The PDK used here is IHP SG13G2 with a modified .lib file: the timing, capacitance and power values were changed, while the .lef, .gds and wire RC files are unchanged. All results below are for the modified .lib, and differ from what the original PDK gives.

### config.mk
export PLATFORM = ihp-sg13g2
export DESIGN_NAME = vjtag_word_rx_flat
export DESIGN_NICKNAME = d
export VERILOG_FILES = /design/src/rtl/vjtag_word_rx_pkg.sv /design/src/rtl/vjtag_word_rx_if.sv /design/src/rtl/vjtag_word_rx_sync_edge.sv /design/src/rtl/vjtag_word_rx.sv /design/src/flat_wrapper.sv
export SDC_FILE = /design/constraint.sdc
export NUM_CORES = 1
export LEC_CHECK = 0
export BUFFER_PORTS_ARGS = -buffer_cell sg13g2_buf_2
export CAP_MARGIN = 20
export CORE_UTILIZATION = 59
export DETAILED_ROUTE_END_ITERATION = 10
export LIB_FILES = /design/modified/sg13g2_stdcell_typ_1p20V_25C.lib
export MAX_ROUTING_LAYER = Metal4
export PLACE_DENSITY = 0.93
export SYNTH_ARGS = -nofsm -noshare
export SYNTH_HDL_FRONTEND = slang
export SYNTH_SLANG_ARGS = --single-unit
### constraint.sdc
create_clock -name iCLOCK_50 -period 5.3 [get_ports iCLOCK_50]
set_clock_uncertainty 0.1 [all_clocks]
set_input_delay 1.06 -clock iCLOCK_50 [delete_from_list [all_inputs] [get_ports iCLOCK_50]]
set_output_delay 1.06 -clock iCLOCK_50 [all_outputs]
set_load 0.01 [all_outputs]
### src/rtl/vjtag_word_rx_pkg.sv
// Purpose: shared sizing helpers and FSM state encoding for the virtual-JTAG word receiver.
// Latency: n/a (constants and elaboration-time functions only).
// Backpressure: n/a.
// Contents: clog2, ch_width (channel-index bits, never below 1), frame_width
// (channel bits + payload bits) and the receiver state enum.

package vjtag_pkg;

  // Ceiling log2, usable in constant expressions. clog2(1) = 0.
  function automatic int clog2(input int value);
    int r;
    r = 0;
    for (int v = value - 1; v > 0; v = v >> 1) begin
      r++;
    end
    return r;
  endfunction

  // A single-channel build still carries one channel bit on the wire.
  function automatic int ch_width(input int num_ch);
    return (num_ch > 1) ? clog2(num_ch) : 1;
  endfunction

  // Serial frame: channel index first, then payload, LSB first.
  function automatic int frame_width(input int num_ch, input int data_w);
    return ch_width(num_ch) + data_w;
  endfunction

  typedef enum logic [1:0] {
    IDLE   = 2'd0,
    SHIFT  = 2'd1,
    COMMIT = 2'd2
  } vjtag_state_e;

endpackage

### src/rtl/vjtag_word_rx_if.sv
// Purpose: bundles the virtual-JTAG pins and the deframed channel outputs of vjtag_word_rx.
// Latency: n/a (wires only).
// Backpressure: none; outputs are pulses/levels with no ready path.
// Signals: tck/tdi/v_sdr (jtag side, into receiver), tdo (loopback),
// oDATA/oVALID/oFLAG/oERR (channel side, out of receiver).
// master = the agent driving the jtag pins; slave = the receiver.

interface vjtag_word_rx_if #(
  parameter int DATA_W = 8,
  parameter int NUM_CH = 4
);

  logic                     tck;
  logic                     tdi;
  logic                     v_sdr;
  logic                     tdo;
  logic [NUM_CH*DATA_W-1:0] oDATA;
  logic [NUM_CH-1:0]        oVALID;
  logic                     oFLAG;
  logic                     oERR;

  modport master (
    output tck, tdi, v_sdr,
    input  tdo, oDATA, oVALID, oFLAG, oERR
  );

  modport slave (
    input  tck, tdi, v_sdr,
    output tdo, oDATA, oVALID, oFLAG, oERR
  );

endinterface

### src/rtl/vjtag_word_rx_sync_edge.sv
// Purpose: STAGES-deep synchroniser for one asynchronous level, plus rising/falling edge pulses.
// Latency: sync follows din after STAGES clocks; rise/fall are combinational on sync vs. its delayed copy.
// Backpressure: none.
// Ports: iCLOCK_50, aclr (async, active high), din (raw input),
// sync (synchronised level), rise/fall (one-cycle edge pulses).

module vjtag_sync_edge #(
  parameter int STAGES = 2
) (
  input  logic iCLOCK_50,
  input  logic aclr,
  input  logic din,
  output logic sync,
  output logic rise,
  output logic fall
);

  logic [STAGES-1:0] chain;
  logic              sync_d;

  always_ff @(posedge iCLOCK_50 or posedge aclr) begin
    if (aclr) begin
      chain  <= '0;
      sync_d <= 1'b0;
    end else begin
      chain  <= {chain[STAGES-2:0], din};
      sync_d <= chain[STAGES-1];
    end
  end

  assign sync = chain[STAGES-1];
  assign rise = sync & ~sync_d;
  assign fall = ~sync & sync_d;

endmodule

### src/rtl/vjtag_word_rx.sv
// Purpose: oversamples virtual-JTAG tck/tdi/v_sdr on iCLOCK_50 and deframes {channel, data} shifts into channel registers.
// Latency: raw final tck rise -> oVALID/oDATA after SYNC_STAGES+2 clocks; oFLAG rises with oVALID.
// Backpressure: none; every completed frame is committed, the host paces tck.
// Ports: iCLOCK_50, aclr (async, active high), bus (slave side of vjtag_word_rx_if):
//   tck/tdi/v_sdr in, tdo = registered shreg[0], oDATA channel k at [k*DATA_W +: DATA_W],
//   oVALID one-cycle per-channel write strobe, oFLAG stretched frame flag, oERR abort/bad-channel pulse.

module vjtag_word_rx #(
  parameter int DATA_W      = 8,
  parameter int NUM_CH      = 4,
  parameter int SYNC_STAGES = 2,
  parameter int FLAG_HOLD   = 16
) (
  input  logic           iCLOCK_50,
  input  logic           aclr,
  vjtag_word_rx_if.slave bus
);

  import vjtag_pkg::*;

  localparam int CH_W    = ch_width(NUM_CH);
  localparam int FRAME_W = frame_width(NUM_CH, DATA_W);
  localparam int CNT_W   = clog2(FRAME_W);
  localparam int FLG_W   = clog2(FLAG_HOLD + 1);

  localparam logic [CNT_W-1:0] CNT_LAST = CNT_W'(FRAME_W - 1);
  localparam logic [FLG_W-1:0] FLG_LOAD = FLG_W'(FLAG_HOLD);

  localparam logic [1:0] ST_IDLE   = IDLE;
  localparam logic [1:0] ST_SHIFT  = SHIFT;
  localparam logic [1:0] ST_COMMIT = COMMIT;

  // ---------------------------------------------------------------
  // Input sampling. Only the tck rising edge and the tdi / v_sdr
  // levels are consumed; the remaining detector outputs are left idle.
  // ---------------------------------------------------------------
  logic tck_rise;
  logic tdi_s;
  logic vsdr_s;
  logic tck_lvl_unused;
  logic tck_fall_unused;
  logic tdi_rise_unused;
  logic tdi_fall_unused;
  logic vsdr_rise_unused;
  logic vsdr_fall_unused;

  vjtag_sync_edge #(.STAGES(SYNC_STAGES)) u_sync_tck (
    .iCLOCK_50 (iCLOCK_50),
    .aclr      (aclr),
    .din       (bus.tck),
    .sync      (tck_lvl_unused),
    .rise      (tck_rise),
    .fall      (tck_fall_unused)
  );

  vjtag_sync_edge #(.STAGES(SYNC_STAGES)) u_sync_tdi (
    .iCLOCK_50 (iCLOCK_50),
    .aclr      (aclr),
    .din       (bus.tdi),
    .sync      (tdi_s),
    .rise      (tdi_rise_unused),
    .fall      (tdi_fall_unused)
  );

  vjtag_sync_edge #(.STAGES(SYNC_STAGES)) u_sync_vsdr (
    .iCLOCK_50 (iCLOCK_50),
    .aclr      (aclr),
    .din       (bus.v_sdr),
    .sync      (vsdr_s),
    .rise      (vsdr_rise_unused),
    .fall      (vsdr_fall_unused)
  );

  // ---------------------------------------------------------------
  // Deframing state
  // ---------------------------------------------------------------
  logic [1:0]               state;
  logic [FRAME_W-1:0]       shreg;
  logic [FRAME_W-1:0]       shreg_next;
  logic [CNT_W-1:0]         cnt;
  logic [CH_W-1:0]          frame_ch;
  logic [DATA_W-1:0]        frame_data;
  logic                     ch_ok;

  logic [NUM_CH*DATA_W-1:0] data_q;
  logic [NUM_CH-1:0]        valid_q;
  logic                     err_q;
  logic [FLG_W-1:0]         flag_cnt;
  logic                     tdo_q;

  // LSB-first: new bits enter at the top, so after FRAME_W shifts the
  // first bit received sits in shreg[0] and the channel is the low field.
  assign shreg_next = {tdi_s, shreg[FRAME_W-1:1]};
  assign frame_ch   = shreg[CH_W-1:0];
  assign frame_data = shreg[FRAME_W-1:CH_W];
  assign ch_ok      = int'(frame_ch) < NUM_CH;

  always_ff @(posedge iCLOCK_50 or posedge aclr) begin
    if (aclr) begin
      state    <= ST_IDLE;
      shreg    <= '0;
      cnt      <= '0;
      data_q   <= '0;
      valid_q  <= '0;
      err_q    <= 1'b0;
      flag_cnt <= '0;
      tdo_q    <= 1'b0;
    end else begin
      valid_q <= '0;
      err_q   <= 1'b0;
      tdo_q   <= shreg[0];

      // A commit below reloads the counter; that later assignment wins.
      if (flag_cnt != '0) begin
        flag_cnt <= flag_cnt - FLG_W'(1);
      end

      case (state)
        ST_IDLE: begin
          if (vsdr_s) begin
            state <= ST_SHIFT;
          end
        end

        ST_SHIFT: begin
          // Leaving shift-DR takes priority over a coincident tck edge.
          if (!vsdr_s) begin
            state <= ST_IDLE;
            cnt   <= '0;
            err_q <= (cnt != '0);
          end else if (tck_rise) begin
            shreg <= shreg_next;
            if (cnt == CNT_LAST) begin
              cnt   <= '0;
              state <= ST_COMMIT;
            end else begin
              cnt <= cnt + CNT_W'(1);
            end
          end
        end

        ST_COMMIT: begin
          if (ch_ok) begin
            for (int k = 0; k < NUM_CH; k++) begin
              if (int'(frame_ch) == k) begin
                data_q[k*DATA_W +: DATA_W] <= frame_data;
                valid_q[k]                 <= 1'b1;
              end
            end
            flag_cnt <= FLG_LOAD;
          end else begin
            err_q <= 1'b1;
          end

          // shreg is read above before this shift lands, so an edge here
          // becomes bit 0 of the next frame without disturbing the commit.
          if (vsdr_s) begin
            state <= ST_SHIFT;
            if (tck_rise) begin
              shreg <= shreg_next;
              cnt   <= CNT_W'(1);
            end
          end else begin
            state <= ST_IDLE;
          end
        end

        default: begin
          state <= ST_IDLE;
        end
      endcase
    end
  end

  assign bus.tdo    = tdo_q;
  assign bus.oDATA  = data_q;
  assign bus.oVALID = valid_q;
  assign bus.oERR   = err_q;
  assign bus.oFLAG  = (flag_cnt != '0);

endmodule
### src/flat_wrapper.sv
// flat-port wrapper written by rule: the top's interface ports become plain ports
module vjtag_word_rx_flat import vjtag_pkg::*;
#(
  parameter int DATA_W      = 8,
  parameter int NUM_CH      = 4,
  parameter int SYNC_STAGES = 2,
  parameter int FLAG_HOLD   = 16
)
  (iCLOCK_50, aclr, bus_tck, bus_tdi, bus_v_sdr, bus_tdo, bus_oDATA, bus_oVALID, bus_oFLAG, bus_oERR);
  vjtag_word_rx_if #(.DATA_W(DATA_W), .NUM_CH(NUM_CH)) bus_i ();
  input  logic iCLOCK_50;
  input  logic aclr;
  input wire logic [$bits(bus_i.tck)-1:0] bus_tck;
  input wire logic [$bits(bus_i.tdi)-1:0] bus_tdi;
  input wire logic [$bits(bus_i.v_sdr)-1:0] bus_v_sdr;
  output wire logic [$bits(bus_i.tdo)-1:0] bus_tdo;
  output wire logic [$bits(bus_i.oDATA)-1:0] bus_oDATA;
  output wire logic [$bits(bus_i.oVALID)-1:0] bus_oVALID;
  output wire logic [$bits(bus_i.oFLAG)-1:0] bus_oFLAG;
  output wire logic [$bits(bus_i.oERR)-1:0] bus_oERR;
  assign bus_i.tck = bus_tck;
  assign bus_i.tdi = bus_tdi;
  assign bus_i.v_sdr = bus_v_sdr;
  assign bus_tdo = bus_i.tdo;
  assign bus_oDATA = bus_i.oDATA;
  assign bus_oVALID = bus_i.oVALID;
  assign bus_oFLAG = bus_i.oFLAG;
  assign bus_oERR = bus_i.oERR;
  vjtag_word_rx #(.DATA_W(DATA_W), .NUM_CH(NUM_CH), .SYNC_STAGES(SYNC_STAGES), .FLAG_HOLD(FLAG_HOLD)) u_core (.iCLOCK_50(iCLOCK_50), .aclr(aclr), .bus(bus_i));
endmodule
### ihp-sg13g2_excerpts/config.mk
# From ihp-sg13g2/config.mk (excerpt)
# The design's config.mk overrides what is set with ?=.
export DONT_USE_CELLS += \
sg13g2_lgcp_1 \
sg13g2_sighold \
sg13g2_slgcp_1 \
sg13g2_dfrbp_2
export IO_PLACER_V ?= Metal2
export IO_PLACER_H ?= Metal3
export CORE_MARGIN ?= 17.5
export PLACE_DENSITY ?= 0.65
export MIN_ROUTING_LAYER    ?= Metal2
export MAX_ROUTING_LAYER    ?= Metal5
### ihp-sg13g2_excerpts/tech.lef
# From ihp-sg13g2/lef/sg13g2_tech.lef (excerpt)
LAYER Metal2
  TYPE ROUTING ;
  DIRECTION VERTICAL ;
  PITCH 0.48 ;
  WIDTH 0.20 ;
END Metal2
LAYER Metal3
  TYPE ROUTING ;
  DIRECTION HORIZONTAL ;
  PITCH 0.42 ;
  WIDTH 0.20 ;
END Metal3
LAYER Metal4
  TYPE ROUTING ;
  DIRECTION VERTICAL ;
  PITCH 0.48 ;
  WIDTH 0.20 ;
END Metal4
LAYER Metal5
  TYPE ROUTING ;
  DIRECTION HORIZONTAL ;
  PITCH 0.42 ;
  WIDTH 0.20 ;
END Metal5
# From ihp-sg13g2/lef/sg13g2_stdcell.lef (excerpt)
SITE CoreSite
  CLASS CORE ;
  SIZE 0.48 BY 3.78 ;
END CoreSite
### ihp-sg13g2_excerpts/setRC.tcl
# From ihp-sg13g2/setRC.tcl (excerpt)
# kohm/um and pF/um, for estimates until the routed wires are extracted.
set_layer_rc -layer Metal2 -resistance 2.53519E-03 -capacitance 1.69121E-04
set_layer_rc -layer Metal3 -resistance 1.54329E-03 -capacitance 1.82832E-04
set_layer_rc -layer Metal4 -resistance 6.31424E-04 -capacitance 1.66454E-04
set_layer_rc -layer Metal5 -resistance 6.84051E-04 -capacitance 8.57431E-05
set_wire_rc -signal -resistance 2.07259E-03 -capacitance 1.73072E-04
set_wire_rc -clock -resistance 2.48603E-03 -capacitance 1.44812E-04
### ihp-sg13g2_excerpts/modified/cells.lib
/* modified .lib (not the original values) */
/* An excerpt, not the whole library; the values are the modified ones that the flow read. Cells:
   for some kinds of gate, the type with the most instances after synthesis of run 1. Some cells of
   the worst setup path after synthesis of run 1 are included. Some of that path's arcs have their
   delay table, with only the index points near the path's slews and loads. Further tables are
   examples, with their first few index points only. Everything else is left out. */
/* /design/modified/sg13g2_stdcell_typ_1p20V_25C.lib (modified) */
library (sg13g2_stdcell_typ_1p20V_25C) {
  delay_model : table_lookup;
  capacitive_load_unit (1,pf);
  leakage_power_unit : "1pW";
  time_unit : "1ns";
  voltage_unit : "1V";
  input_threshold_pct_fall : 50;
  input_threshold_pct_rise : 50;
  nom_voltage : 1.2;
  output_threshold_pct_fall : 50;
  output_threshold_pct_rise : 50;
  slew_lower_threshold_pct_fall : 20;
  slew_lower_threshold_pct_rise : 20;
  slew_upper_threshold_pct_fall : 80;
  slew_upper_threshold_pct_rise : 80;
  power_lut_template (POWER_7x7ds1) {
    variable_1 : input_transition_time;
    variable_2 : total_output_net_capacitance;
  }
  lu_table_template (TIMING_DELAY_7x7ds1) {
    variable_1 : input_net_transition;
    variable_2 : total_output_net_capacitance;
  }
  power_lut_template (passive_POWER_7x1ds1) {
    variable_1 : input_transition_time;
  }
  cell (sg13g2_a21oi_1) {
    area : 9.072;
    cell_leakage_power : 53.8042;
    pin (Y) {
      direction : "output";
      function : "!((A1*A2)+B1)";
      timing () {
        related_pin : "A1";
        timing_sense : negative_unate;
        timing_type : combinational;
        cell_rise (TIMING_DELAY_7x7ds1) {
          index_1 ("0.0186, 0.0966");
          index_2 ("0.001, 0.0234");
          values ( \
            "0.0548849, 0.209083", \
            "0.0849979, 0.24706" \
          );
        }
      }
    }
    pin (A1) {
      direction : "input";
      capacitance : 0.00265225;
    }
    pin (A2) {
      direction : "input";
      capacitance : 0.00268355;
    }
    pin (B1) {
      direction : "input";
      capacitance : 0.0025329;
    }
  }
  cell (sg13g2_and3_1) {
    area : 12.7008;
    cell_leakage_power : 55.7316;
    pin (X) {
      direction : "output";
      function : "(A*B*C)";
      timing () {
        related_pin : "A";
        timing_sense : positive_unate;
        timing_type : combinational;
        cell_rise (TIMING_DELAY_7x7ds1) {
          index_1 ("0.0186, 0.0966, 0.174");
          index_2 ("0.001, 0.0234");
          values ( \
            "0.0854054, 0.157233", \
            "0.115615, 0.187927", \
            "0.137607, 0.211377" \
          );
        }
      }
    }
    pin (A) {
      direction : "input";
      capacitance : 0.00253572;
    }
    pin (B) {
      direction : "input";
      capacitance : 0.00251441;
    }
    pin (C) {
      direction : "input";
      capacitance : 0.00252248;
    }
  }
  cell (sg13g2_buf_8) {
    area : 23.5872;
    cell_leakage_power : 284.003;
    pin (X) {
      direction : "output";
      function : "A";
      timing () {
        related_pin : "A";
        timing_sense : positive_unate;
        timing_type : combinational;
        cell_rise (TIMING_DELAY_7x7ds1) {
          index_1 ("0.0186, 0.0966");
          index_2 ("0.001, 0.1872");
          values ( \
            "0.0687206, 0.158315", \
            "0.115225, 0.206265" \
          );
        }
      }
    }
    pin (A) {
      direction : "input";
      capacitance : 0.00728091;
    }
  }
  cell (sg13g2_dfrbpq_1) {
    area : 48.9888;
    cell_leakage_power : 209.312;
    pin (Q) {
      direction : "output";
      function : "IQ";
      timing () {
        related_pin : "CLK";
        timing_sense : non_unate;
        timing_type : rising_edge;
        cell_fall (TIMING_DELAY_7x7ds1) {
          index_1 ("0.0186, 0.0966, 0.174");
          index_2 ("0.001, 0.0234");
          values ( \
            "0.155828, 0.211209", \
            "0.193813, 0.249322", \
            "0.219349, 0.274828" \
          );
        }
      }
    }
    pin (CLK) {
      direction : "input";
      capacitance : 0.00232653;
      internal_power () {
        rise_power (passive_POWER_7x1ds1) {
          index_1 ("0.0186, 0.0966, 0.174");
          values ( \
            "0.0109363, 0.0105539, 0.01058" \
          );
        }
      }
    }
    pin (D) {
      direction : "input";
      capacitance : 0.00119248;
    }
    pin (RESET_B) {
      direction : "input";
      capacitance : 0.00427279;
    }
    ff (IQ,IQN) {
      clear : "RESET_B'";
      clocked_on : "CLK";
      next_state : "D";
    }
  }
  cell (sg13g2_inv_1) {
    area : 5.4432;
    cell_leakage_power : 22.0511;
    pin (Y) {
      direction : "output";
      function : "!(A)";
      timing () {
        related_pin : "A";
        timing_sense : negative_unate;
        timing_type : combinational;
        cell_rise (TIMING_DELAY_7x7ds1) {
          index_1 ("0.0186, 0.0966");
          index_2 ("0.001, 0.0234, 0.039");
          values ( \
            "0.0242663, 0.100178, 0.151202", \
            "0.0470034, 0.150307, 0.203364" \
          );
        }
      }
    }
    pin (A) {
      direction : "input";
      capacitance : 0.00252336;
    }
  }
  cell (sg13g2_mux2_1) {
    area : 18.144;
    cell_leakage_power : 179.827;
    pin (X) {
      direction : "output";
      function : "(!S*A0)+(S*A1)";
      timing () {
        related_pin : "A0";
        timing_sense : positive_unate;
        timing_type : combinational;
        cell_rise (TIMING_DELAY_7x7ds1) {
          index_1 ("0.0186, 0.0966, 0.174");
          index_2 ("0.001, 0.0234, 0.039");
          values ( \
            "0.0692086, 0.131073, 0.169959", \
            "0.100319, 0.162475, 0.201445", \
            "0.121489, 0.184428, 0.223523" \
          );
        }
      }
      internal_power () {
        related_pin : "S";
        rise_power (POWER_7x7ds1) {
          index_1 ("0.0186, 0.0966");
          index_2 ("0.001, 0.0234, 0.039");
          values ( \
            "0.00671681, 0.00699845, 0.0070188", \
            "0.00664922, 0.00691658, 0.0069598" \
          );
        }
      }
    }
    pin (A0) {
      direction : "input";
      capacitance : 0.00250249;
    }
    pin (A1) {
      direction : "input";
      capacitance : 0.00259615;
    }
    pin (S) {
      direction : "input";
      capacitance : 0.00454528;
    }
  }
  cell (sg13g2_nand2_1) {
    area : 7.2576;
    cell_leakage_power : 48.7474;
    pin (Y) {
      direction : "output";
      function : "!(A*B)";
      timing () {
        related_pin : "B";
        timing_sense : negative_unate;
        timing_type : combinational;
        cell_fall (TIMING_DELAY_7x7ds1) {
          index_1 ("0.0186, 0.0966, 0.174, 0.3294");
          index_2 ("0.001, 0.0234");
          values ( \
            "0.032256, 0.117921", \
            "0.0549188, 0.151855", \
            "0.0680535, 0.18065", \
            "0.0849465, 0.227779" \
          );
        }
      }
    }
    pin (A) {
      direction : "input";
      capacitance : 0.0023376;
    }
    pin (B) {
      direction : "input";
      capacitance : 0.00241228;
    }
  }
  cell (sg13g2_nor3_1) {
    area : 9.072;
    cell_leakage_power : 60.8538;
    pin (Y) {
      direction : "output";
      function : "!(A+B+C)";
      timing () {
        related_pin : "A";
        timing_sense : negative_unate;
        timing_type : combinational;
        cell_rise (TIMING_DELAY_7x7ds1) {
          index_1 ("0.0186, 0.0966");
          index_2 ("0.001, 0.0234");
          values ( \
            "0.0759989, 0.272846", \
            "0.101317, 0.299954" \
          );
        }
      }
      internal_power () {
        related_pin : "C";
        rise_power (POWER_7x7ds1) {
          index_1 ("0.0186, 0.0966");
          index_2 ("0.001, 0.0234, 0.039");
          values ( \
            "0.0026707, 0.00296447, 0.00295869", \
            "0.00254933, 0.00277159, 0.00278515" \
          );
        }
      }
    }
    pin (A) {
      direction : "input";
      capacitance : 0.00292065;
    }
    pin (B) {
      direction : "input";
      capacitance : 0.00293159;
    }
    pin (C) {
      direction : "input";
      capacitance : 0.0028118;
    }
  }
  cell (sg13g2_o21ai_1) {
    area : 9.072;
    cell_leakage_power : 41.7912;
    pin (Y) {
      direction : "output";
      function : "!((A1+A2)*B1)";
      timing () {
        related_pin : "A1";
        timing_sense : negative_unate;
        timing_type : combinational;
        cell_rise (TIMING_DELAY_7x7ds1) {
          index_1 ("0.0186, 0.0966, 0.174");
          index_2 ("0.001, 0.0234, 0.039");
          values ( \
            "0.0795414, 0.266116, 0.393871", \
            "0.113464, 0.304678, 0.43277", \
            "0.135522, 0.33768, 0.466241" \
          );
        }
      }
    }
    pin (A1) {
      direction : "input";
      capacitance : 0.00397843;
    }
    pin (A2) {
      direction : "input";
      capacitance : 0.00394191;
    }
    pin (B1) {
      direction : "input";
      capacitance : 0.00378736;
    }
  }
  cell (sg13g2_or3_1) {
    area : 12.7008;
    cell_leakage_power : 69.4961;
    pin (X) {
      direction : "output";
      function : "(A+B+C)";
      timing () {
        related_pin : "A";
        timing_sense : positive_unate;
        timing_type : combinational;
        cell_rise (TIMING_DELAY_7x7ds1) {
          index_1 ("0.0186, 0.0966, 0.174");
          index_2 ("0.001, 0.0234");
          values ( \
            "0.075531, 0.15467", \
            "0.123367, 0.202968", \
            "0.15589, 0.236768" \
          );
        }
      }
    }
    pin (A) {
      direction : "input";
      capacitance : 0.00290554;
    }
    pin (B) {
      direction : "input";
      capacitance : 0.00283095;
    }
    pin (C) {
      direction : "input";
      capacitance : 0.00269145;
    }
  }
}
(results with the modified .lib)
# Word-level counts from Yosys, hierarchy flattened
# Index checks and enable logic that the tools add are counted.
[classes]
add_sub_neg = 2
eq_ne = 11
n_mux = 21
bitwise = 2
reduce_logical = 14
[ops]
columns = ["cell", "n"]
rows = [
  ["$mux W4", 6],
  ["$mux W5", 2],
  ["$mux W2", 4],
  ["$pmux W4 S2", 1],
  ["$reduce_and A2 Y1", 4],
  ["$mux W1", 7],
  ["$eq A2 B2 Y1 const B", 3],
  ["$ne A3 B2 Y1 const B", 2],
  ["$pmux W2 S3", 1],
  ["$reduce_and A3 Y1", 2],
  ["$reduce_bool A5 Y1", 1],
  ["$sub A5 B1 Y5 const B", 1],
  ["$add A4 B1 Y4 const B", 1],
  ["$eq A2 B1 Y1 const B", 2],
  ["$eq A4 B4 Y1 const B", 1],
  ["$logic_not A2 Y1", 2],
  ["$ne A2 B2 Y1 const B", 2],
  ["$reduce_and A4 Y1", 1],
  ["$reduce_bool A2 Y1", 2],
  ["$reduce_bool A4 Y1", 1],
  ["$ne A2 B1 Y1 const B", 1],
  ["$reduce_or A2 Y1", 1],
  ["$and A1 B1 Y1", 1],
  ["$not A1 Y1", 1],
]
[totals]
register_bits = 66
in_bits = 5
output_inout_bits = 39
elab_cells = 65

# Logic depth before layout (Yosys ltp)
# Gate-level depths: netlist of run 1.
[depth]
depth_word = 5
depth_mapped = 5

# Modules after synthesis
# Synthesis of run 1 repeated with hierarchy kept, for this count alone.
[unflattened]
hier_cells = 197
area_unflattened_um2 = 4915.1
[by_module_without_submodules]
columns = ["mod", "instances", "cells_per_inst", "area_each_um2", "seq_area_each_um2"]
rows = [
  ["vjtag_word_rx", 1, 179, 4403.5, 2890.3],
  ["vjtag_sync_edge", 3, 6, 170.6, 147.0],
]

# Worst setup path before layout of run 1
# No wires, ideal clock.
[synth_timing]
path_kind = "reg2out"
from = "reg u_core.flag_cnt[4]"
to = "out bus_oFLAG"
arrival_time_ps = 420
required_time_ps = 4140
slack_ps = 3720
stages_incl_launch_ff = 3
cell_sequence = "dfrbpq_1 > nor3_1 > nand2_1"
[synth_via]
elab_chain_len = 1
[synth_lines]
columns = ["element", "line", "source"]
rows = [
  ["start: declaration", "vjtag_word_rx.sv:88", "logic [FLG_W-1:0] flag_cnt;"],
  ["start signal: assignment", "vjtag_word_rx.sv:115", "flag_cnt <= flag_cnt - FLG_W'(1);"],
  ["$reduce_bool A5 Y1", "vjtag_word_rx.sv:179", "assign bus.oFLAG = (flag_cnt != '0);"],
  ["end: declaration", "flat_wrapper.sv:19", "output wire logic [$bits(bus_i.oFLAG)-1:0] bus_oFLAG;"],
]
# Every way passes these cells.

# Cells and area after synthesis of run 1, for the excerpt's cell types
[synth_cell_usage]
columns = ["cell", "n", "area_um2"]
rows = [
  ["dfrbpq_1", 66, 3233.3],
  ["mux2_1", 42, 762.0],
  ["inv_1", 9, 49.0],
  ["nor3_1", 8, 72.6],
  ["o21ai_1", 8, 72.6],
  ["a21oi_1", 7, 63.5],
  ["nand2_1", 6, 43.5],
  ["and3_1", 4, 50.8],
  ["buf_8", 3, 70.8],
  ["or3_1", 1, 12.7],
  ["types not in the excerpt (13)", 37, 372.0],
  ["all cells", 191, 4802.7],
]

# Worst setup path after synthesis of run 1, arc by arc
# No wires, ideal clock.
[synth_launch]
path_kind = "reg2out"
launch_clock_arrival_ns = 0.0000
[synth_arcs]
columns = ["cell", "arc", "edge_in_out", "input_transition_ns", "load_pF", "cell_delay_ns", "out_arrival_ns"]
rows = [
  ["dfrbpq_1", "CLK -> Q", "rise -> fall", 0.0000, 0.0116, 0.1730, 0.1730],
  ["nor3_1", "A -> Y", "fall -> rise", 0.0454, 0.0076, 0.1433, 0.3163],
  ["nand2_1", "B -> Y", "rise -> fall", 0.1356, 0.0100, 0.1037, 0.4200],
]
[synth_path_end]
arrival_time_ns = 0.4200
required_time_ns = 4.1400
slack_ns = 3.7200

(results with the modified .lib)
==> results of run 1 <==
-- flip-flops by register name (all words and copies together) (netlist names) --
| signal | flops |
|---|---|
| u_core.cnt | 4 |
| u_core.bus.oDATA | 32 |
| u_core.u_sync_vsdr.chain | 2 |
| u_core.state | 2 |
| u_core.u_sync_tdi.chain | 2 |
| u_core.u_sync_tck.sync_d | 1 |
| u_core.u_sync_tck.chain | 2 |
| u_core.shreg | 10 |
| u_core.bus.oVALID | 4 |
| u_core.flag_cnt | 5 |
| u_core.bus.oERR | 1 |
| u_core.bus.tdo | 1 |
-- metal layers --
layer | vias up | wire [um]
Metal4 | 0 | 300
Metal3 | 48 | 3198
Metal1 | 897 | -
Metal2 | 794 | 4466
Metal5 | - | 0
-- Yosys cell counts (3+ instances only) --
library cell / count / area, um^2
nand2b_1: 5 / 45.36
nor3_1: 8 / 72.58
nand2_1: 6 / 43.55
nor2_1: 6 / 43.55
nor2b_1: 3 / 27.22
inv_1: 9 / 48.99
dfrbpq_1: 66 / 3233
buf_8: 3 / 70.76
nand4_1: 5 / 54.43
nand3b_1: 4 / 50.80
mux2_1: 42 / 762.0
a21oi_1: 7 / 63.50
and3_1: 4 / 50.80
o21ai_1: 8 / 72.58
-- worst register-to-register path: stages (launching register included) --
cell      delay [ns]
dfrbpq_1        0.26
nand2b_1        0.21
nor3_1          0.46
buf_1           0.33
mux2_1          0.18
-- through the flow --
step	hold slack [ns]	total power [W]	worst slack [ns]	std cells
floorplan	0.08468	0.0007257	2.781	191
global placement	0.08533	0.0007352	2.726	246
detailed placement	0.08590	0.0007371	2.692	246
CTS	0.09690	0.001063	3.043	277
global route	0.09939	0.001091	2.906	277
finish	0.09637	0.001058	3.055	277
-- logic make-up after synthesis --
logic type	Yosys count
AOI/OAI and AO/OA	19
and+or+nand+nor	50
muxes	42
DFF	66
buffers and inverters	14
-- final cells by class --
type,instances,area [um^2]
multi-input cells,111,1432
fillers,306,2108
inverters,9,48.99
flip-flops and latches,66,3233
repair buffers,60,513.5
clock buffers,17,391.9
clock inverters,14,76.20
-- worst paths after layout --
path | endpoint | slack [ns] | startpoint | cells past startpoint
hold reg to reg | u_core.u_sync_vsdr.chain[1]$_DFF_PP0_ | 0.1 | u_core.u_sync_vsdr.chain[0]$_DFF_PP0_ | 0
setup / recovery | u_core.bus.oDATA[2]$_DFFE_PP0P_ | 3.05 | aclr | 7
max in group iCLOCK_50 | bus_oFLAG | 3.18 | u_core.flag_cnt[4]$_DFFE_PP0P_ | 3
hold / removal | u_core.u_sync_vsdr.chain[1]$_DFF_PP0_ | 0.1 | u_core.u_sync_vsdr.chain[0]$_DFF_PP0_ | 0
setup reg to reg | u_core.bus.oDATA[18]$_DFFE_PP0P_ | 3.65 | u_core.state[1]$_DFFE_PP0P_ | 4
min in group asynchronous | u_core.u_sync_tdi.chain[0]$_DFF_PP0_ | 0.84 | aclr | 2
-- power breakdown --
group          switching (W)  internal [W]  total [W]
Combinational      0.0000137     0.0000112  0.0000249
Clock               0.000125      0.000203   0.000328
Sequential         0.0000167      0.000688   0.000705
Total               0.000155      0.000902    0.00106
==> flow_summary_export.csv, run 1 <==
group,metric,value,unit
die,die_h,125.2,um
worst_hold_path,hp-class,"flop to flop",
grt,grtUsagemetal2,0.2085,
cts,htree_levels,4,
place,dp_hpwl,5502,um
power_and_ir_drop,peakVddDrop,1413,uV
synthesis,synth_compound_area_frac,0.03967,
grt,antenna_found_initial,0,
synthesis,synth_nets,196,
final_layout,n_antenna_cell,0,
grt,grt_pass1_wl,12530,um
die,rows,23,
sta,slew_headroom,0.7946,
cts,cts_root_buffer,"buf_4",
final_layout,fin_util,0.7298,
cts,cts_buffer_depth,2,
grt,grt_pass1_vias,1822,
grt,busiest_layer,"Metal2",
sta,drv_fanout,1,
synthesis,synthSimpleGateAreaFrac,0.09974,
cts,insertion_delay,0.39,ns
worst_setup_path,crit_fanout,7,
worst_setup_path,path_buf_inv,7,
detailed_routing,wirelength,7965,um
die,tap_cells,0,
synthesis,synth_xor_area_frac,0,
worst_setup_path,start_kind,"primary input",
final_layout,final_cell_mix,"dfrbpq_1, buf_2, mux2_1",
cts,postCtsSetupRepairBufs,0,
cts,cts_buffers,17,
detailed_routing,drtPass1Iterations,4,
sta,period_share,0.4236,
cts,holdBufCountCts,0,
sta,period_needed,2.245,ns
synthesis,synth-seq-cells,66,
sta,fin_tns_setup,0,ns
synthesis,synth.yosys.warnings,1,
sta,final_max_slew_viol_count,0,
final_layout,nets,270,
die,io_pins,44,
place,placed_cell_area,0.005227,mm^2
detailed_routing,drc,0,
synthesis,ys_seq_area_frac,0.6732,
synthesis,syn-cell-area,0.004803,mm^2
final_layout,drive_gt1_frac,0.2274,
detailed_routing,viasPerCell,6.278,
grt,grtUsageTotal,0.1053,
die,start_util,0.6154,
sta,setup_violations,0,
cts,cts_resized,0,
worst_setup_path,arrival,2.35,ns
sta,tightest_slew,0.5149,ns
place,gp_congestion,0.5868,
sta,fmax,0.4454,GHz
detailed_routing,first_iter_violations,134,
worst_setup_path,cp_slowest_stage_delay,0.26,ns
worst_setup_path,critPathCaptureType,"async pin",
detailed_routing,dr_total_vias,1739,
grt,grt_start_max_net_pins,17,
cts,clock_sinks,66,
detailed_routing,drt.antenna.violating_nets,0,
power_and_ir_drop,p_per_area,185.7,mW/mm^2
synthesis,synth-main-ff-cell,"dfrbpq_1",
cts,path_clk_slew,0.04,ns
run_status,status,"finished, violations left",
synthesis,netlist_instances,191,
worst_setup_path,cpMaxStageDelayCell,"buf_1",
final_layout,layout_commonest_cell,"dfrbpq_1",
final_layout,areaGrowthSynthToFinish,18.59,%
worst_setup_path,crit_chain,"buf_2, inv_1, buf_1, buf_1, buf_1, buf_1, buf_1",
sta,hold_violations,0,
synthesis,yosysUniqueCellTypes,23,
die,core,0.007804,mm^2
grt,grt.metal3_usage,0.1052,
worst_setup_path,cp_data_required_time,5.41,ns
detailed_routing,routedWlPerCell,28.75,um
grt,use_metal4,0.002131,
synthesis,synth_mux_area_frac,0.1587,
synthesis,synth_comb_area_leader,"multiplexers",
run_status,failed_checks,"max-fanout violations",
cts,cts_tree,"built",
final_layout,fin_area,0.005695,mm^2
die,die_w,125.2,um
power_and_ir_drop,p_leak,76.49,nW
place,portBuffers,43,
synthesis,synth.avg_cell_area,25.15,um^2
worst_setup_path,path_delay_family,"buffers and inverters",
job,maxCapViolations,0,
grt,grt-ovfl-total,0,
worst_setup_path,worstSetupPathType,"primary input to async pin",
die,die-area,0.01568,mm^2
sta,grt_setup_unrepaired,"no",
worst_setup_path,worst_path_most_repeated_cell,"buf_1",
(Power assumes the default switching activity.)
==> run 2, diff against run 1 <==
CORE_UTILIZATION = 55   (was 59)
PLACE_DENSITY = 0.88   (was 0.93)
clock period = 2.2 ns   (was 5.3 ns; I/O delays follow)
(results with the modified .lib)
==> run 2 against run 1 <==
  * The flow still finishes with violations (max-fanout violations)
  * Via count decreased by 3.3%
  * Utilization decreased by 5.7 points
  * First-iteration DRC count decreased by 13%
  * Total power increased by 140%
  * Register-to-register slack got worse by 2.9 ns
  * Global-route usage decreased by 1.7 points
  * Die area increased by 5.2%
  * Clock power increased by 140%
  * Cell area decreased by 0.25%
  * Critical path type is now flop to output port
  * Critical endpoint is now bus_oFLAG
  * Largest cell class unchanged
  * Highest routed layer unchanged
==> flow_summary_export.csv, run 2 (same netlist as run 1, synthesis figures left out) <==
group,metric,value,unit
worst_setup_path,worstSetupPathType,"flop to output port",
power_and_ir_drop,peakVddDrop,3237,uV
detailed_routing,first_iter_violations,117,
sta,period_share,0.6636,
die,io_pins,44,
worst_setup_path,path_buf_inv,1,
place,dp_hpwl,5322,um
grt,antenna_found_initial,0,
sta,slew_headroom,0.8631,
die,die_w,128.4,um
detailed_routing,drt.antenna.violating_nets,0,
die,die_h,128.4,um
final_layout,nets,268,
detailed_routing,wl_metal4,103,um
final_layout,n_fill_cell,360,
worst_setup_path,crit_chain,"nor3_1, nand2_1, buf_2",
sta,setup_violations,0,
power_and_ir_drop,finalPower,0.002541,W
worst_hold_path,hp-start,"bus_tck",
worst_setup_path,r2r_slack,0.76,ns
worst_hold_path,hold_path_depth,1,
die,die-area,0.01650,mm^2
worst_setup_path,r2r-start,"u_core.u_sync_vsdr.chain[1]$_DFF_PP0_",
detailed_routing,wirelength,7253,um
detailed_routing,drtPass1Iterations,4,
sta,hold_violations,0,
detailed_routing,viasPerCell,6.113,
sta,tightest_slew,0.3433,ns
worst_setup_path,cp_slowest_stage_delay,0.20,ns
worst_setup_path,cpMaxStageDelayCell,"dfrbpq_1",
place,dpl_worst_slack,0.7437,ns
cts,insertion_delay,0.38,ns
detailed_routing,routedWlPerCell,26.37,um
final_layout,stdcell_count,275,
cts,cts_buffer_depth,2,
cts,cts_tree,"built",
detailed_routing,drc,0,
sta,grt_setup_unrepaired,"no",
cts,clock_sinks,66,
final_layout,final_cell_mix,"dfrbpq_1, buf_2, mux2_1",
worst_setup_path,path_delay_family,"simple AND/OR/NAND/NOR gates",
place,dp.cells,244,
final_layout,n_antenna_cell,0,
die,tap_cells,0,
place,gp_congestion,0.5927,
sta,period_needed,1.460,ns
power_and_ir_drop,p_per_area,447.3,mW/mm^2
worst_hold_path,holdPathEnd,"u_core.u_sync_tck.chain[0]$_DFF_PP0_",
final_layout,drive_gt1_frac,0.2291,
detailed_routing,dr_wl_metal3,3064,um
sta,fin_tns_setup,0,ns
final_layout,areaGrowthSynthToFinish,18.28,%
cts,holdBufCountCts,0,
detailed_routing,wl_metal2,4085,um
sta,layout_setup_ws,0.7401,ns
job,maxCapViolations,0,
cts,path_clk_slew,0.04,ns
grt,grt_pass1_vias,1755,
cts,cts_root_buffer,"buf_4",
worst_setup_path,critPathCaptureType,"output port",
worst_setup_path,timing.rr.end,"u_core.shreg[2]$_DFFE_PP0P_",
final_layout,layout_commonest_cell,"dfrbpq_1",
place,portBuffers,43,
worst_setup_path,arrival,0.92,ns
final_layout,largest_reg_flops,32,
worst_setup_path,crit_start,"u_core.flag_cnt[4]$_DFFE_PP0P_",
grt,grt_pass1_wl,11380,um
worst_setup_path,cp_data_required_time,1.66,ns
die,start_util,0.5685,
detailed_routing,dr_total_vias,1681,
run_status,failed_checks,"max-fanout violations",
cts,cts_resized,0,
cts,postCtsSetupRepairBufs,0,
grt,grt_start_max_net_pins,17,
worst_setup_path,start_kind,"flop",
sta,drv_fanout,1,
grt,grt-ovfl-total,0,
cts,htree_levels,4,
grt,grtUsageTotal,0.08797,
power_and_ir_drop,p_leak,92.78,nW
worst_hold_path,hp-class,"primary input to flop",
worst_setup_path,reg2regPathDepth,4,
cts,cts_buffers,17,
sta,final_max_slew_viol_count,0,
die,rows,24,
run_status,status,"finished, violations left",
worst_setup_path,crit_fanout,4,
sta,fmax,0.6850,GHz
die,core,0.008448,mm^2
-- run 2: worst max-delay path by stage --
stage                     slack [ns]                              end  cells after the start
after CTS                       0.72  u_core.bus.oDATA[3]$_DFFE_PP0P_                      4
after global routing            0.62  u_core.bus.oDATA[3]$_DFFE_PP0P_                      4
after floorplan                 0.30  u_core.bus.oDATA[0]$_DFFE_PP0P_                      1
final                           0.74                        bus_oFLAG                      3
after global placement          0.75  u_core.bus.oDATA[5]$_DFFE_PP0P_                      4
after detailed placement        0.74  u_core.bus.oDATA[6]$_DFFE_PP0P_                      4
-- run 2: metal layers --
layer	vias up	track usage	share of wire
Metal1	884	-	-
Metal2	770	0.1639	0.56
Metal3	27	0.09715	0.42
Metal4	0	0	0.014
Metal5	-	-	0
-- run 2: per-stage QoR --
step / area [um^2] / hold slack [ns] / util
final: 5681 / 0.06059 / 0.6725
after global routing: 5681 / 0.03133 / 0.6725
after CTS: 5681 / 0.04316 / 0.6725
after detailed placement: 5213 / 0.08896 / 0.6171
after global placement: 5213 / 0.08538 / 0.6171
after floorplan: 4803 / 0.08468 / -
-- run 2: layout make-up --
| type | instances | area [um^2] | share of cell area |
|---|---|---|---|
| Inverter | 9 | 48.99 | 0.008623 |
| Sequential cell | 66 | 3233 | 0.5691 |
| Clock inverter | 14 | 76.20 | 0.01341 |
| Timing Repair Buffer | 58 | 499.0 | 0.08783 |
| Clock buffer | 17 | 391.9 | 0.06899 |
| Multi-Input combinational cell | 111 | 1432 | 0.2520 |
-- run 2: power by group --
part / total (W) / switching [W] / internal, W
Combinational: 0.0000622 / 0.0000357 / 0.0000265
Clock: 0.000781 / 0.000293 / 0.000488
Sequential: 0.00170 / 0.0000394 / 0.00166
Total: 0.00254 / 0.000368 / 0.00217
==> run 3, diff against run 2 <==
ABC_AREA = 1   (was default)
PLACE_DENSITY = 0.87   (was 0.88)
clock period = 1.44 ns   (was 2.2 ns; I/O delays follow)
(results with the modified .lib)
==> run 3 against run 2 <==
  * The flow still finishes with violations (max-fanout violations)
  * Die area is 1.8% higher
  * Setup slack lost 0.69 ns
  * Sequential share of layout area shrank 1.8 points
  * Area after synthesis is 2.4% higher
  * Cell count is 31% higher
  * Count of clock-buffer cells in the layout unchanged
  * Cell area grew 3.3%
  * Flip-flop and latch count unchanged
  * Critical endpoint is now u_core.flag_cnt[3]$_DFFE_PP0P_
  * Largest cell class unchanged
  * Largest power group unchanged
==> flow_summary_export.csv, run 3 <==
group,metric,value,unit
synthesis,synth.avg_cell_area,19.21,um^2
worst_setup_path,crit_fanout,2,
synthesis,synth_xor_area_frac,0.01475,
final_layout,largest_reg_flops,32,
sta,setup_violations,0,
detailed_routing,drt.antenna.violating_nets,0,
cts,cts_buffer_depth,2,
grt,grt_start_max_net_pins,17,
detailed_routing,first_iter_violations,138,
detailed_routing,dr_total_vias,2031,
detailed_routing,wl_metal4,170,um
synthesis,synth_top_area_cell,"dfrbpq_1",
detailed_routing,wirelength,8451,um
synthesis,syn-cell-area,0.004919,mm^2
synthesis,yosysMostFrequentCell,"nand2_1",
cts,cts_root_buffer,"buf_4",
synthesis,synth_top_area_share,0.6573,
synthesis,synth-main-ff-cell,"dfrbpq_1",
run_status,failed_checks,"max-fanout violations",
sta,grt_setup_unrepaired,"yes",
worst_setup_path,r2r_slack,0.05,ns
worst_setup_path,critPathCaptureType,"flop",
grt,antenna_found_initial,0,
worst_setup_path,path_delay_family,"buffers and inverters",
synthesis,netlist_instances,256,
worst_setup_path,cpMaxStageDelayCell,"dfrbpq_2",
final_layout,drive_gt1_frac,0.1978,
cts,clock_sinks,66,
sta,hold_violations,0,
cts,cts_tree,"built",
grt,grtUsageTotal,0.1002,
sta,period_share,0.9680,
detailed_routing,drtPass1Iterations,4,
worst_setup_path,worst_path_most_repeated_cell,"buf_1",
grt,grt_pass1_wl,12880,um
sta,slew_headroom,0.8909,
die,tap_cells,0,
synthesis,synth_nets,261,
worst_setup_path,cp_data_required_time,1.62,ns
synthesis,synthSimpleGateAreaFrac,0.1763,
die,start_util,0.5763,
grt,grt-ovfl-total,0,
final_layout,stdcell_count,359,
grt,grt_pass1_vias,2034,
final_layout,n_antenna_cell,0,
synthesis,synth-seq-cells,66,
cts,path_clk_slew,0.04,ns
final_layout,final_cell_mix,"nand2_1, dfrbpq_1, buf_2",
run_status,status,"finished, violations left",
die,core,0.008535,mm^2
job,maxCapViolations,0,
worst_setup_path,r2r-start,"u_core.flag_cnt[1]$_DFFE_PP0P_",
die,io_pins,44,
detailed_routing,drc,0,
die,die_w,129.6,um
detailed_routing,dr_wl_metal3,3278,um
worst_hold_path,hp-class,"primary input to async pin",
synthesis,synth_compound_area_frac,0.06640,
synthesis,synth_comb_area_leader,"simple AND/OR/NAND/NOR gates",
cts,htree_levels,4,
worst_setup_path,arrival,1.57,ns
detailed_routing,routedWlPerCell,23.54,um
synthesis,netlist_top_cells_count,"nand2_1, dfrbpq_1, o21ai_1",
final_layout,layout_commonest_cell,"nand2_1",
synthesis,synth_area_leaders,"dfrbpq_1, nand2_1, o21ai_1, nand3_1, buf_16",
power_and_ir_drop,p_leak,86.93,nW
cts,cts_buffers,17,
place,dpl_worst_slack,0.1984,ns
die,die_h,129.6,um
die,die-area,0.01679,mm^2
sta,fmax,0.7174,GHz
worst_setup_path,reg2regPathDepth,12,
sta,fin_hold_ws,0.08187,ns
detailed_routing,viasPerCell,5.657,
sta,layout_setup_ws,0.04614,ns
sta,final_max_slew_viol_count,0,
detailed_routing,wl_metal2,5002,um
synthesis,yosysUniqueCellTypes,20,
cts,insertion_delay,0.40,ns
die,rows,24,
sta,drv_fanout,1,
worst_setup_path,start_kind,"flop",
worst_setup_path,worstSetupPathType,"flop to flop",
power_and_ir_drop,peakVddDrop,6966,uV
place,gp_congestion,0.5751,
synthesis,synth.yosys.warnings,1,
sta,period_needed,1.394,ns
sta,tightest_slew,0.2736,ns
final_layout,nets,352,
place,dp.cells,312,
worst_setup_path,timing.rr.end,"u_core.flag_cnt[3]$_DFFE_PP0P_",
place,dp_hpwl,5899,um
final_layout,areaGrowthSynthToFinish,19.29,%
place,portBuffers,43,
power_and_ir_drop,p_per_area,738.1,mW/mm^2
worst_setup_path,cp_slowest_stage_delay,0.20,ns
synthesis,synth_mux_area_frac,0,
synthesis,ys_seq_area_frac,0.6573,
worst_setup_path,path_buf_inv,8,
worst_setup_path,crit_chain,"nor2_2, nand2b_1, buf_1, buf_1, buf_1, buf_1, buf_1, buf_1, buf_1, buf_1, xnor2_1, and3_1",
==> run 3: worst max-delay path by stage <==
stage	end	slack [ns]	cells after the start	from
4_1_cts	bus_oFLAG	0.02	5	u_core.flag_cnt[0]$_DFFE_PP0P_
2_1_floorplan	u_core.bus.oDATA[0]$_DFFE_PP0P_	0.27	1	aclr
6_report	u_core.flag_cnt[3]$_DFFE_PP0P_	0.05	12	u_core.flag_cnt[1]$_DFFE_PP0P_
3_5_place_dp	u_core.bus.oDATA[23]$_DFFE_PP0P_	0.20	5	u_core.state[1]$_DFFE_PP0P_
5_1_grt	u_core.flag_cnt[3]$_DFFE_PP0P_	-0.04	12	u_core.flag_cnt[1]$_DFFE_PP0P_
3_3_place_gp	u_core.bus.oDATA[20]$_DFFE_PP0P_	0.28	5	u_core.state[1]$_DFFE_PP0P_
==> run 3: final cells by class <==
type / count / area (um^2)
clock buffers: 17 / 391.9
fillers: 379 / 2667
multi-input cells: 151 / 1277
repair buffers: 82 / 720.3
inverters: 29 / 165.1
clock inverters: 14 / 76.20
flip-flops and latches: 66 / 3237
==> run 3: stage by stage <==
| stage | total power (W) | setup TNS, ns | utilization | cell area, um^2 |
|---|---|---|---|---|
| final | 0.004331 | 0 | 0.6875 | 5868 |
| after global routing | 0.004481 | -0.05507 | 0.6875 | 5868 |
| after CTS | 0.004260 | 0 | 0.6752 | 5763 |
| after detailed placement | 0.003033 | 0 | 0.6125 | 5227 |
| after global placement | 0.003014 | 0 | 0.6125 | 5227 |
| after floorplan | 0.002929 | 0 | - | 4921 |
==> run 3: metal layers <==
metal / part of all wire / vias up / track usage
Metal5: 0 / - / -
Metal4: 0.020 / 0 / 0.001716
Metal3: 0.39 / 43 / 0.1023
Metal2: 0.59 / 925 / 0.1959
Metal1: - / 1063 / -
==> run 3: worst register-to-register path, delay by kind of cell (launching register included) <==
kind          cells  stage delay, ns
xor+xnor          1            0.05
flops             1            0.20
simple gates      3            0.26
buf+inv           8            0.68
==> run 3: logic make-up after synthesis <==
| logic type | Yosys count |
|---|---|
| compound gates | 36 |
| xor+xnor | 5 |
| buf+inv | 39 |
| flops | 66 |
| simple gates | 110 |
==> run 3: power by group <==
group	internal (W)	switching, W	total (W)
Clock	0.000748	0.000467	0.00122
Combinational	0.000177	0.000223	0.000401
Sequential	0.00264	0.0000731	0.00271
Total	0.00357	0.000764	0.00433
==> run 3: repair_timing <==
action,CTS,global route
setup buffers,1,12
endpoints found under the hold margin,3,0
hold buffers,3,0
pin swaps,0,2
resized for setup,3,3
setup endpoints to repair,1,1
